## src/rtl/down_timer.sv

```systemverilog
// down_timer: loadable down-counting timer with one-shot/periodic terminal-count pulse
//   clock       rising-edge clock
//   resetn      asynchronous active-low reset
//   load_valid  load request, load_value valid while high
//   load_value  start/reload value
//   load_ready  load can be accepted this cycle (combinational)
//   enable      count enable, low holds the count
//   auto_reload 1 = periodic, 0 = one-shot, sampled at the terminal edge
//   abort       synchronous stop/clear
//   count_out   current count (registered)
//   busy        timer running
//   done        timer expired (one-shot or zero load)
//   tc_pulse    registered one-cycle terminal-count pulse
module down_timer #(
    parameter int WIDTH = 8
) (
    input  logic             clock,
    input  logic             resetn,
    input  logic             load_valid,
    input  logic [WIDTH-1:0] load_value,
    output logic             load_ready,
    input  logic             enable,
    input  logic             auto_reload,
    input  logic             abort,
    output logic [WIDTH-1:0] count_out,
    output logic             busy,
    output logic             done,
    output logic             tc_pulse
);
    typedef enum logic [1:0] {IDLE, RUN, DONE} state_t;
    state_t           state, state_n;
    logic [WIDTH-1:0] count_n, reload, reload_n;
    logic             tc_n, load_acc, terminal;
    assign load_ready = (state != RUN) && !abort;
    assign load_acc   = load_valid && load_ready;
    assign terminal   = (state == RUN) && enable && (count_out == WIDTH'(1));
    assign busy       = state == RUN;
    assign done       = state == DONE;
    always_ff @(posedge clock or negedge resetn) begin
        if (!resetn) begin
            state     <= IDLE;
            count_out <= '0;
            reload    <= '0;
            tc_pulse  <= 1'b0;
        end else begin
            state     <= state_n;
            count_out <= count_n;
            reload    <= reload_n;
            tc_pulse  <= tc_n;
        end
    end
    // Priority: abort, then load, then counting. RUN always holds a nonzero
    // count, so the decrement never goes below zero.
    always_comb begin
        state_n  = state;
        count_n  = count_out;
        reload_n = reload;
        tc_n     = 1'b0;
        if (abort) begin
            state_n = IDLE;
            count_n = '0;
        end else if (load_acc) begin
            reload_n = load_value;
            count_n  = load_value;
            state_n  = (load_value != '0) ? RUN : DONE;
            tc_n     = load_value == '0;
        end else if (terminal) begin
            tc_n    = 1'b1;
            count_n = auto_reload ? reload : '0;
            state_n = auto_reload ? RUN : DONE;
        end else if (state == RUN && enable) begin
            count_n = count_out - WIDTH'(1);
        end
    end
endmodule

```

## config.mk

```make
export PLATFORM = asap7
export DESIGN_NAME = down_timer
export DESIGN_NICKNAME = d
export VERILOG_FILES = /design/src/rtl/down_timer.sv
export SDC_FILE = /design/constraint.sdc
export NUM_CORES = 1
export LEC_CHECK = 0
export BUFFER_PORTS_ARGS = -buffer_cell BUFx2_ASAP7_75t_R
export CAP_MARGIN = 25
export CORE_MARGIN = 1
export CORE_UTILIZATION = 59
export CORNER = BC
export CTS_CLUSTER_SIZE = 16
export DETAILED_ROUTE_END_ITERATION = 10
export GPL_TIMING_DRIVEN = 0
export PLACE_DENSITY = 0.95
export SYNTH_ARGS = -nofsm -noshare
export SYNTH_HDL_FRONTEND = slang
export SYNTH_SLANG_ARGS = --single-unit
```

## constraint.sdc

```tcl
# times in ps, capacitances in fF
create_clock -name clock -period 310 [get_ports clock]
set_input_delay 93 -clock clock [delete_from_list [all_inputs] [get_ports clock]]
set_output_delay 93 -clock clock [all_outputs]
set_load 1 [all_outputs]
```

## asap7_excerpts/config.mk

```make
# Some lines of asap7/config.mk
# The design's config.mk overrides what is set with ?=.
export DONT_USE_CELLS          = *x1p*_ASAP7* *xp*_ASAP7*
export DONT_USE_CELLS          += SDF* ICG*
export IO_PLACER_H             ?= M4
export IO_PLACER_V             ?= M5
export PLACE_DENSITY ?= 0.60
export MIN_ROUTING_LAYER       ?= M2
export MIN_CLK_ROUTING_LAYER   ?= M4
export MAX_ROUTING_LAYER       ?= M7
```

## asap7_excerpts/tech.lef

```lef
# Some lines of asap7/lef/asap7_tech_1x_201209.lef
LAYER M1
  TYPE ROUTING ;
  DIRECTION VERTICAL ;
  PITCH 0.036 ;
  WIDTH 0.018 ;
END M1
LAYER M2
  TYPE ROUTING ;
  DIRECTION HORIZONTAL ;
  WIDTH 0.018 ;
  PITCH 0.045 0.036 ;
END M2
LAYER M3
  TYPE ROUTING ;
  DIRECTION VERTICAL ;
  PITCH 0.036 ;
  WIDTH 0.018 ;
END M3
LAYER M4
  TYPE ROUTING ;
  DIRECTION HORIZONTAL ;
  PITCH 0.048 ;
  WIDTH 0.024 ;
END M4
LAYER M5
  TYPE ROUTING ;
  DIRECTION VERTICAL ;
  PITCH 0.048 ;
  WIDTH 0.024 ;
END M5
LAYER M6
  TYPE ROUTING ;
  DIRECTION HORIZONTAL ;
  PITCH 0.064 ;
  WIDTH 0.032 ;
END M6
LAYER M7
  TYPE ROUTING ;
  DIRECTION VERTICAL ;
  PITCH 0.064 ;
  WIDTH 0.032 ;
  TYPE ROUTING ;
  DIRECTION VERTICAL ;
END M7
# Some lines of asap7/lef/asap7sc7p5t_28_R_1x_220121a.lef
SITE asap7sc7p5t
  CLASS CORE ;
  SIZE 0.054 BY 0.270 ;
END asap7sc7p5t
```

## asap7_excerpts/setRC.tcl

```tcl
# Some lines of asap7/setRC.tcl
# kohm/um and fF/um, for estimates until the routed wires are extracted.
set_layer_rc -layer M2 -resistance 4.62311E-02 -capacitance 1.84542E-01
set_layer_rc -layer M3 -resistance 3.63251E-02 -capacitance 1.53955E-01
set_layer_rc -layer M4 -resistance 2.03083E-02 -capacitance 1.89434E-01
set_layer_rc -layer M5 -resistance 1.93005E-02 -capacitance 1.71593E-01
set_layer_rc -layer M6 -resistance 1.18619E-02 -capacitance 1.76146E-01
set_layer_rc -layer M7 -resistance 1.25311E-02 -capacitance 1.47030E-01
set_wire_rc -signal -resistance 3.23151E-02 -capacitance 1.73323E-01
set_wire_rc -clock -resistance 5.13971E-02 -capacitance 1.44549E-01
```

## asap7_excerpts/cells.lib

```liberty
/* An excerpt, not the whole library; the values are those that the flow read. It holds, for a
   selection of cell families, the type with the most instances after synthesis (run 1). Some cells
   of the worst setup path after layout (run 1) are included. Some of that path's arcs have their
   delay table, with only the index points near the path's slews and loads. Further tables are
   examples, with their first few index points only. All files have the units and conditions of the
   first. Everything else is left out. */
/* asap7/lib/NLDM/asap7sc7p5t_AO_RVT_FF_nldm_211120.lib.gz */
library (asap7sc7p5t_AO_RVT_FF_nldm_211120) {
  delay_model : table_lookup;
  capacitive_load_unit (1,ff);
  leakage_power_unit : "1pW";
  time_unit : "1ps";
  voltage_unit : "1V";
  input_threshold_pct_fall : 50;
  input_threshold_pct_rise : 50;
  nom_temperature : 0;
  nom_voltage : 0.77;
  output_threshold_pct_fall : 50;
  output_threshold_pct_rise : 50;
  slew_lower_threshold_pct_fall : 10;
  slew_lower_threshold_pct_rise : 10;
  slew_upper_threshold_pct_fall : 90;
  slew_upper_threshold_pct_rise : 90;
  operating_conditions (PVT_0P77V_0C) {
    process : 1;
    temperature : 0;
    voltage : 0.77;
  }
  cell (AO21x1_ASAP7_75t_R) {
    area : 0.08748;
    leakage_power () {
      value : 82.0151;
    }
    pin (Y) {
      direction : output;
      function : "(A1 * A2) + (B)";
    }
    pin (A1) {
      direction : input;
      capacitance : 0.620008;
      rise_capacitance : 0.620008;
      fall_capacitance : 0.611597;
    }
    pin (A2) {
      direction : input;
      capacitance : 0.634173;
      rise_capacitance : 0.634173;
      fall_capacitance : 0.634001;
    }
    pin (B) {
      direction : input;
      capacitance : 0.634463;
      rise_capacitance : 0.626818;
      fall_capacitance : 0.634463;
    }
  }
}
/* asap7/lib/NLDM/asap7sc7p5t_INVBUF_RVT_FF_nldm_220122.lib.gz */
library (asap7sc7p5t_INVBUF_RVT_FF_nldm_211120) {
  lu_table_template (delay_template_7x7_x1) {
    variable_1 : input_net_transition;
    variable_2 : total_output_net_capacitance;
  }
  cell (BUFx2_ASAP7_75t_R) {
    area : 0.0729;
    pin (Y) {
      direction : output;
      function : "A";
      timing () {
        related_pin : "A";
        timing_sense : positive_unate;
        timing_type : combinational;
        cell_fall (delay_template_7x7_x1) {
          index_1 ("10, 20");
          index_2 ("1.44, 2.88, 5.76");
          values ( \
            "15.033, 17.2451, 21.0313", \
            "18.1586, 20.3794, 24.1683" \
          );
        }
      }
    }
    pin (A) {
      direction : input;
      capacitance : 0.577042;
      rise_capacitance : 0.577042;
      fall_capacitance : 0.576706;
    }
  }
  cell (INVx1_ASAP7_75t_R) {
    area : 0.04374;
    leakage_power () {
      value : 32.6162;
    }
    pin (Y) {
      direction : output;
      function : "!A";
      timing () {
        related_pin : "A";
        timing_sense : negative_unate;
        timing_type : combinational;
        cell_rise (delay_template_7x7_x1) {
          index_1 ("20, 40");
          index_2 ("2.88, 5.76, 11.52");
          values ( \
            "16.0743, 23.6779, 38.7117", \
            "21.4407, 30.6086, 45.8807" \
          );
        }
      }
    }
    pin (A) {
      direction : input;
      capacitance : 0.683716;
      rise_capacitance : 0.683678;
      fall_capacitance : 0.683716;
    }
  }
}
/* asap7/lib/NLDM/asap7sc7p5t_SIMPLE_RVT_FF_nldm_211120.lib.gz */
library (asap7sc7p5t_SIMPLE_RVT_FF_nldm_250407) {
  lu_table_template (delay_template_7x7) {
    variable_1 : input_net_transition;
    variable_2 : total_output_net_capacitance;
  }
  cell (AND2x2_ASAP7_75t_R) {
    area : 0.08748;
    cell_leakage_power : 91.3895;
    leakage_power () {
      value : 91.3895;
    }
    pin (Y) {
      direction : output;
      function : "(A * B)";
      timing () {
        related_pin : "A";
        timing_sense : positive_unate;
        timing_type : combinational;
        cell_rise (delay_template_7x7) {
          index_1 ("10, 20, 40");
          index_2 ("1.44, 2.88");
          values ( \
            "15.6383, 18.1461", \
            "17.3846, 19.9057", \
            "19.8962, 22.4671" \
          );
        }
      }
    }
    pin (A) {
      direction : input;
      capacitance : 0.565527;
      rise_capacitance : 0.565527;
      fall_capacitance : 0.554236;
    }
    pin (B) {
      direction : input;
      capacitance : 0.577011;
      rise_capacitance : 0.576139;
      fall_capacitance : 0.577011;
    }
  }
  cell (OR2x2_ASAP7_75t_R) {
    area : 0.08748;
    cell_leakage_power : 106.799;
    leakage_power () {
      value : 106.799;
    }
    pin (Y) {
      direction : output;
      function : "(A) + (B)";
    }
    pin (A) {
      direction : input;
      capacitance : 0.574119;
      rise_capacitance : 0.561511;
      fall_capacitance : 0.574119;
    }
    pin (B) {
      direction : input;
      capacitance : 0.572042;
      rise_capacitance : 0.572042;
      fall_capacitance : 0.571471;
    }
  }
}
/* asap7/lib/NLDM/asap7sc7p5t_SEQ_RVT_FF_nldm_220123.lib */
library (asap7sc7p5t_SEQ_RVT_FF_nldm_220123) {
  lu_table_template (delay_template_7x7) {
    variable_1 : input_net_transition;
    variable_2 : total_output_net_capacitance;
  }
  power_lut_template (passive_power_template_7x1) {
    variable_1 : input_transition_time;
  }
  cell (DFFASRHQNx1_ASAP7_75t_R) {
    area : 0.37908;
    leakage_power () {
      value : 190.671;
    }
    pin (QN) {
      direction : output;
      function : "IQN";
      timing () {
        related_pin : "CLK";
        timing_sense : non_unate;
        timing_type : rising_edge;
        cell_fall (delay_template_7x7) {
          index_1 ("20, 40");
          index_2 ("1.44, 2.88, 5.76");
          values ( \
            "44.7739, 51.0991, 60.73", \
            "48.9207, 55.2367, 64.8754" \
          );
        }
      }
    }
    pin (CLK) {
      direction : input;
      capacitance : 0.503152;
      rise_capacitance : 0.503152;
      fall_capacitance : 0.502958;
      internal_power () {
        when : "(!D * !RESETN * !SETN * !QN)";
        rise_power (passive_power_template_7x1) {
          index_1 ("5, 10, 20");
          values ( \
            "0.3345, 0.32966, 0.324972" \
          );
        }
      }
    }
    pin (D) {
      direction : input;
      capacitance : 0.623429;
      rise_capacitance : 0.623429;
      fall_capacitance : 0.620511;
    }
    pin (RESETN) {
      direction : input;
      capacitance : 0.802909;
      rise_capacitance : 0.802909;
      fall_capacitance : 0.800303;
    }
    pin (SETN) {
      direction : input;
      capacitance : 1.16446;
      rise_capacitance : 1.16211;
      fall_capacitance : 1.16446;
    }
    ff (IQN,IQNN) {
      clear : "!SETN";
      clocked_on : "CLK";
      next_state : "!D";
      preset : "!RESETN";
    }
  }
}
```

# ---- Word-level counts from Yosys, hierarchy flattened
# Cells that the tools add are included.
dict set report word_totals {
  register_bits 19
  input_bits 14
  out_inout_bits 12
  elab_cells 33
}
dict set report classes {
  add_sub_neg 1
  eq_ne 4
  mux 13
  bitwise_logic 1
  reduce_logical 10
}
# operator count
set ops {}
lappend ops {{$mux W8} 5}
lappend ops {{$mux W2} 5}
lappend ops {{$eq A8 B1 Y1 const B} 1}
lappend ops {{$logic_not A8 Y1} 1}
lappend ops {{$reduce_bool A8 Y1} 1}
lappend ops {{$sub A8 B1 Y8 const B} 1}
lappend ops {{$logic_and A1 B1 Y1} 4}
lappend ops {{$reduce_bool A4 Y1} 1}
lappend ops {{$mux W1} 3}
lappend ops {{$reduce_bool A3 Y1} 1}
lappend ops {{$eq A2 B1 Y1 const B} 1}
lappend ops {{$eq A2 B2 Y1 const B} 1}
lappend ops {{$ne A2 B1 Y1 const B} 1}
lappend ops {{$reduce_and A2 Y1} 1}
lappend ops {{$logic_not A1 Y1} 1}
lappend ops {{$not A1 Y1} 1}

# ---- Longest topological paths before layout
# Gate-level depths: netlist (run 1).
dict set report depth {
  ltp_word 6
  mapped_depth 7
  mapped_depth_nobuf 5
}

# ---- Worst setup path after synthesis (run 1)
# No wires, ideal clock.
dict set report synth_timing {
  path_type {in2reg}
  startpoint {in abort}
  endpoint {reg count_out[1]}
  setup_time_ps 14.9
  t_arrival_ps 206.7
  t_required_ps 295.1
  setup_slack_ps 88.4
  cell_stages 7
  n_path_buf 2
  cell_sequence {BUFx6f -> INVx5 -> OA211x2 -> BUFx6f -> NOR3x2 -> NOR2x1 -> AO32x1}
}
dict set report synth_via {
  elab_chain_len 5
  elab_cells_between_ends 6
  classes_between {mux: 2; reduce/logical: 4}
}
# element line_no
set synth_lines {}
lappend synth_lines {{from (decl)} 24} ;# input logic abort,
lappend synth_lines {{$logic_not A1 Y1} 34} ;# assign load_ready = (state != RUN) && !abort;
lappend synth_lines {{$logic_and A1 B1 Y1} 34}
lappend synth_lines {{$logic_and A1 B1 Y1} 35} ;# assign load_acc = load_valid && load_ready;
lappend synth_lines {{$mux W8} 62} ;# end else if (load_acc) begin
lappend synth_lines {{$mux W8} 59} ;# if (abort) begin
lappend synth_lines {{to (signal assigned)} 47} ;# count_out <= count_n;
lappend synth_lines {{to (decl)} 25} ;# output logic [WIDTH-1:0] count_out,
# Parallel ways exist; a longest one is shown, timed or not.
# A chain may end at the register's enable or synchronous reset.

# ---- Final worst setup path (run 1)
dict set report layout_timing {
  startpoint {reg state[0]}
  endpoint {out load_ready}
}
dict set report layout_via {
  elab_chain_len 2
}
# element line_no
set layout_lines {}
lappend layout_lines {{from (decl)} 31} ;# state_t state, state_n;
lappend layout_lines {{from (signal assigned)} 46} ;# state <= state_n;
lappend layout_lines {{$ne A2 B1 Y1} 34}
lappend layout_lines {{$logic_and A1 B1 Y1} 34}
lappend layout_lines {{to (decl)} 21} ;# output logic load_ready,
# No other way between the ends.

# ---- The excerpt's cells in the synthesized netlist (run 1)
# cell count total_area_um2
set synth_cell_usage {}
lappend synth_cell_usage {DFFASRHQNx1 19 7.203}
lappend synth_cell_usage {INVx1 19 0.831}
lappend synth_cell_usage {AND2x2 13 1.137}
lappend synth_cell_usage {AO21x1 11 0.962}
lappend synth_cell_usage {OR2x2 6 0.525}
lappend synth_cell_usage {BUFx2 1 0.073}
lappend synth_cell_usage {{other types (24)} 54 6.546}
lappend synth_cell_usage {total 123 17.277}

# ---- Worst setup path after layout (run 1), arc by arc
# Extracted parasitics: loads include the wires, and delays are computed at the effective capacitance, not at the whole load.
dict set report layout_launch {
  path_type {reg2out}
  launch_clk_at_ps 34.8
}
# cell arc edges input_wire_delay_ps in_slew_ps load_cap_fF arc_delay_ps
set layout_arcs {}
lappend layout_arcs {DFFASRHQNx1 {CLK -> QN} {rise -> fall} 0.0 26.7 2.98 52.7}
lappend layout_arcs {INVx1 {A -> Y} {fall -> rise} 0.4 27.8 3.14 18.8}
lappend layout_arcs {AND2x2 {A -> Y} {rise -> rise} 0.1 25.0 2.49 19.8}
lappend layout_arcs {NOR2x1 {B -> Y} {rise -> fall} 0.2 12.1 0.77 7.6}
lappend layout_arcs {BUFx2 {A -> Y} {fall -> fall} 0.1 10.7 1.12 14.7}
dict set report layout_capture {
  t_arrival_ps 149.3
  t_required_ps 217.0
  setup_slack_ps 67.7
}

==> metrics, run 1 <==
Routed Antenna Nets 0; Largest stage delay, worst path 53 ps; status complete, no violations; xor and xnor area share after synthesis 0.0278; relative slew slack 0.809; Critical Path RT 217 ps; pin count of the biggest net entering global routing 20; hpwl dp 270 um; Remaining DRCs 0; H-tree depth 1; Final Max Slew Viols 0; Initial Util 0.630; simple-gate share of the synthesized area 0.246; Worst-Margin Slew 61.1 ps; Total Power 0.272 mW; R2R Path Start state[0]; Setup CP Type register to output port; CP cell instances INVx1, AND2x2, NOR2x1, BUFx2; Max Buffers Root-to-Sink 2; WP data arrival 149 ps; synth cell count leaders DFFASRHQNx1 (19), INVx1 (19), AND2x2 (13); Setup TNS 0 ps; Final #Nets 184; R2R Setup Slk 114 ps; Clock transition at path regs 27 ps; GRT Overall Usage 0.0788; Final setup viols 0; distinct cell type count after synthesis 30; first-pass GRT wire length 571 um; Crit path max-delay family flip-flops; CTS tree done; min-delay src reload[0]; slowest CP cell DFFASRHQNx1; post-synth top area share 0.417; Syn Area/Cell 0.140 sq um; Die Y 7.41 um; final setup margin 67.7 ps; CP bufs+invs 2; die area 54.9 sq um; vias in the first global route 1287; depth of the worst hold-timing path 2; Crit Path Max Fanout 4; GRT Residual Overflow 0; reg2reg end count_out[5]; WL/cell 1.67 um; RSZ-0062 raised after global routing false; Compound-Gate Fraction of Synth Area 0.223; cell count after synthesis 123; Area Growth Syn to Fin 22.9%; cell area after synthesis 17.3 sq um; CTS Hold Bufs 0; Hold Path Class register to register; Final Hold Viols 0; DRT Pass-1 Iters 3; Die X 7.41 um; top_reg_cell synth DFFASRHQNx1; Hold Crit Endpoint reload[0]; pre-CTS setup slack 75.4 ps; row count 19; FILL cells 146; share of cells above drive strength 1 0.391; largest family of logic cells by synthesized area simple AND/OR/NAND/NOR gates; Clk Latency, worst-skew pair 35 ps; Diodes inserted 0; Post-synth ARST share 1.00; final instance area 21.2 sq um; DR vias 1297; CORE AREA 27.4 sq um; drt initial violations 30; post-synthesis adder-cell area fraction 0; root buf cell BUFx2; Post-CTS Setup Bufs 0; I/O pin total 26; placed inst area 20.9 sq um; main area contributors after synthesis DFFASRHQNx1 (42%), AND2x2 (6.6%), AO21x1 (5.6%); TritonCTS buffer count 3; area of the multi-input gates 8.59 sq um; flip-flop and latch count after synthesis 19; CP endpoint kind output port; GPL Wtd Cong 0.489; IR Drop Worst-Case VDD 5190 uV; sequential-to-total area share from yosys stat 0.417; area occupied by registers 7.20 sq um; cell accounting for the most synthesized area DFFASRHQNx1; PwrDens 12800 nW/um^2; MaxCap Viol Count 0; shortest period the worst path allows 242 ps; IO Port Bufs 24; warnings from Yosys 1; Clock Skew 2.82 ps; vias per cell 6.27; post-CTS sizing 0; final worst-path cycle share 0.782; routed wire length 345 um; clock sink total 19; Worst Reg-to-Reg Cells 6; Worst Setup Start Kind register; LEAKAGE 10.4 nW; Fmax 4130 MHz
[per-layer routing]
metal	track usage	wire length, um	vias up
M4	0.0175	40	18
M2	0.169	112	676
M7	0	0	-
M3	0.167	177	107
M5	0.0283	13	0
M6	0	0	0
M1	-	-	496
[worst max-delay path by stage]
| stage | from | endpoint | slack [ps] | depth (start not counted) |
|---|---|---|---|---|
| final | state[0] | load_ready | 68 | 4 |
| after global routing | state[0] | load_ready | 64 | 4 |
| after CTS | state[0] | load_ready | 67 | 4 |
| after detailed placement | abort | count_out[1] | 75 | 7 |
| after global placement | abort | count_out[1] | 75 | 7 |
| after floorplan | abort | count_out[1] | 88 | 7 |
[logic make-up after synthesis]
group           Yosys count
compound gates           33
xor+xnor                  3
buf+inv                  24
flops                    19
other cells               1
simple gates             43
[report_power, final]
group | internal, mW | total, mW | switching (mW)
combinational | 0.0653 | 0.120 | 0.0547
sequential | 0.0908 | 0.104 | 0.0134
clock | 0.0154 | 0.0475 | 0.0321
[state kept, by name, summed over array words and instances, names as in the netlist]
signal / flops
count_out: 8
reload: 8
state: 2
tc_pulse: 1
[metrics by stage]
stage                     cells  hold WS (ps)  utilization
after global placement      203          47.8        0.763
after floorplan             141          45.9            -
after global routing        207          48.8        0.774
after detailed placement    203          47.4        0.763
after CTS                   207          48.0        0.774
final                       207          48.3        0.774
[cell type report]
cell class                 instances  share of cell area
clock inverter                     1             0.00412
tap                               38              0.0522
sequential                        19               0.339
multi-input combinational         79               0.405
timing repair buffer              24              0.0824
buffer                             4              0.0240
tie                               19              0.0391
clock buffer                       3              0.0103
inverter                          20              0.0440
[layout by cell type (no fill, tap or decap), types with 3 or more instances in the layout]
master,count
OR2x2,6
AO221x1,3
AO21x1,11
NOR2x1,5
DFFASRHQNx1,19
AO32x1,3
OA21x2,4
INVx1,19
AND2x2,13
BUFx2,28
TIEHIx1,19
BUFx6f,3
AND3x1,5
AND5x1,4
OR3x1,3
[tightest hold or removal path, delay by kind of cell (launching register included)]
kind / cells / cell delay [ps]
AO/OA/AOI/OAI: 1 / 15
flip-flops: 1 / 41
buffers and inverters: 1 / 7
Note: power is estimated with default switching activity, not from simulation.
==> inputs of run 2 (changes only) <==
--- a/config.mk
+++ b/config.mk
@@ -8,12 +8,12 @@
 export BUFFER_PORTS_ARGS = -buffer_cell BUFx2_ASAP7_75t_R
 export CAP_MARGIN = 25
 export CORE_MARGIN = 1
-export CORE_UTILIZATION = 59
+export CORE_UTILIZATION = 55
 export CORNER = BC
 export CTS_CLUSTER_SIZE = 16
 export DETAILED_ROUTE_END_ITERATION = 10
 export GPL_TIMING_DRIVEN = 0
-export PLACE_DENSITY = 0.95
+export PLACE_DENSITY = 0.91
 export SYNTH_ARGS = -nofsm -noshare
 export SYNTH_HDL_FRONTEND = slang
 export SYNTH_SLANG_ARGS = --single-unit
==> constraint.sdc (replaced) <==
# times in ps, capacitances in fF
create_clock -name clock -period 223 [get_ports clock]
set_input_delay 66.9 -clock clock [delete_from_list [all_inputs] [get_ports clock]]
set_output_delay 66.9 -clock clock [all_outputs]
set_load 1 [all_outputs]
==> metrics, run 2 (synthesis gave the netlist of run 1 again) <==
status complete, no violations; final instance area 21.4 sq um (+0.96%); DRT Pass-1 Iters 2 (-1); Diodes inserted 0 (unchanged); top flop regs count_out (8), reload (8), state (2); CP endpoint kind output port; hpwl dp 273 um (+1.1%); Clock Skew 2.76 ps (-0.0608 ps); Final Hold Viols 0 (unchanged); Max Buffers Root-to-Sink 2 (unchanged); commonest non-fill, non-tap cells in the layout BUFx2 (28), INVx1 (19), DFFASRHQNx1 (19), TIEHIx1 (19), AND2x2 (13); row count 20 (+1); Routed Antenna Nets 0 (unchanged); H-tree depth 1 (unchanged); IR Drop Worst-Case VDD 12900 uV (+150%); CTS tree done; WL/cell 1.73 um (+3.9%); Post-CTS Setup Bufs 0 (unchanged); Setup CP Type register to output port; Fmax 4680 MHz; Util after Layout 0.714 (-0.0605); vias per cell 6.56 (+4.8%); placed inst area 21.0 sq um (+0.28%); Remaining DRCs 0 (unchanged); Setup TNS 0 ps (unchanged); Initial Util 0.575 (-0.0547); PwrDens 18700 nW/um^2 (+46%); R2R Path Start state[0]; WP data arrival 147 ps (-3 ps); GRT Overall Usage 0.0803 (+0.00151); Clock transition at path regs 25 ps (-2 ps); Total Power 0.401 mW (+48%); clock sink total 19 (unchanged); RSZ-0062 raised after global routing false; post-CTS sizing 0 (unchanged); MaxCap Viol Count 0 (unchanged); Hold Path Class primary input to asynchronous set/reset pin; Worst Reg-to-Reg Cells 6 (unchanged); I/O pin total 26 (unchanged); Area Growth Syn to Fin 24.1%; CORE AREA 30.0 sq um (+9.5%); GPL Wtd Cong 0.471 (-3.6%); Die X 7.60 um (+2.6%); share of cells above drive strength 1 0.391 (unchanged); die area 57.8 sq um (+5.3%); vias in the first global route 1312 (+1.9%); Final setup viols 0 (unchanged); drt initial violations 37 (+23%); Critical Path RT 156 ps (-61 ps); FILL cells 150 (+2.7%); IO Port Bufs 24 (unchanged); Worst Setup Start Kind register; Final #Nets 184 (unchanged); CTS Hold Bufs 0 (unchanged); DR vias 1372 (+5.8%); reg2reg end count_out[5]; routed wire length 362 um (+4.9%); R2R Setup Slk 27 ps (-86 ps); relative slew slack 0.804 (-0.00507); first-pass GRT wire length 593 um (+3.9%); pin count of the biggest net entering global routing 20 (unchanged); shortest period the worst path allows 214 ps; root buf cell BUFx2; GRT Residual Overflow 0 (unchanged); TritonCTS buffer count 3 (unchanged); Clk Latency, worst-skew pair 34 ps (about the same); Crit Path Max Fanout 4 (unchanged); crit path from state[0]; Final Max Slew Viols 0 (unchanged); Die Y 7.60 um (+2.6%); final worst-path cycle share 0.958; LEAKAGE 10.5 nW (+1.6%); Worst-Margin Slew 62.7 ps (+1.62 ps); most common cell after layout, fill and taps aside BUFx2
==> run 2: cell types whose count changed in the layout (fill, tap and decap cells not counted), sizes merged <==
cell	change
BUF	+1
INV	-1
==> run 2: routing by layer <==
metal  share of wire  vias to the layer above  GRT usage  wire [um]
M4              0.11                       26     0.0214         41
M7                 0                        -          0          0
M3              0.49                      128      0.159        177
M2              0.34                      722      0.180        124
M1                 -                      496          -          -
M5             0.050                        0     0.0357         18
M6                 0                        0          0          0
==> run 2: report_power, final <==
| group | total, mW | leakage [nW] | internal (mW) | switching (mW) |
|---|---|---|---|---|
| clock | 0.0891 | 0.359 | 0.0485 | 0.0406 |
| sequential | 0.144 | 2.13 | 0.126 | 0.0181 |
| combinational | 0.168 | 8.04 | 0.0908 | 0.0769 |
==> run 2: cell type report <==
| type | instances | area [sq um] | share of cell area |
|---|---|---|---|
| Tie cell | 19 | 0.831 | 0.0388 |
| Timing Repair Buffer | 24 | 1.75 | 0.0816 |
| Clock buffer | 4 | 0.452 | 0.0211 |
| Tap cell | 40 | 1.17 | 0.0544 |
| Buffer | 4 | 0.510 | 0.0238 |
| Inverter | 20 | 0.933 | 0.0435 |
| Sequential cell | 19 | 7.20 | 0.336 |
| Multi-Input combinational cell | 79 | 8.59 | 0.401 |
==> run 2: critical path, cell delays in order (launching register included) <==
cell	delay (ps)
DFFASRHQNx1	52
INVx1	19
AND2x2	20
NOR2x1	7
BUFx2	15
==> run 2: metrics by stage <==
| stage | instances | hold WS [ps] | worst slack (ps) |
|---|---|---|---|
| after floorplan | 141 | 45.9 | 27.5 |
| after global placement | 205 | 47.2 | 16.2 |
| after detailed placement | 205 | 47.4 | 15.5 |
| after CTS | 209 | 37.7 | 9.40 |
| after global routing | 209 | 37.1 | 4.72 |
| final | 209 | 38.1 | 9.42 |
==> run 2: how the worst max path moves through the flow <==
stage / slack, ps / cells past startpoint / end
2_1_floorplan: 27 / 7 / count_out[1]
3_3_place_gp: 16 / 7 / count_out[1]
3_5_place_dp: 16 / 7 / count_out[3]
4_1_cts: 9 / 4 / load_ready
5_1_grt: 5 / 4 / load_ready
6_report: 9 / 4 / load_ready
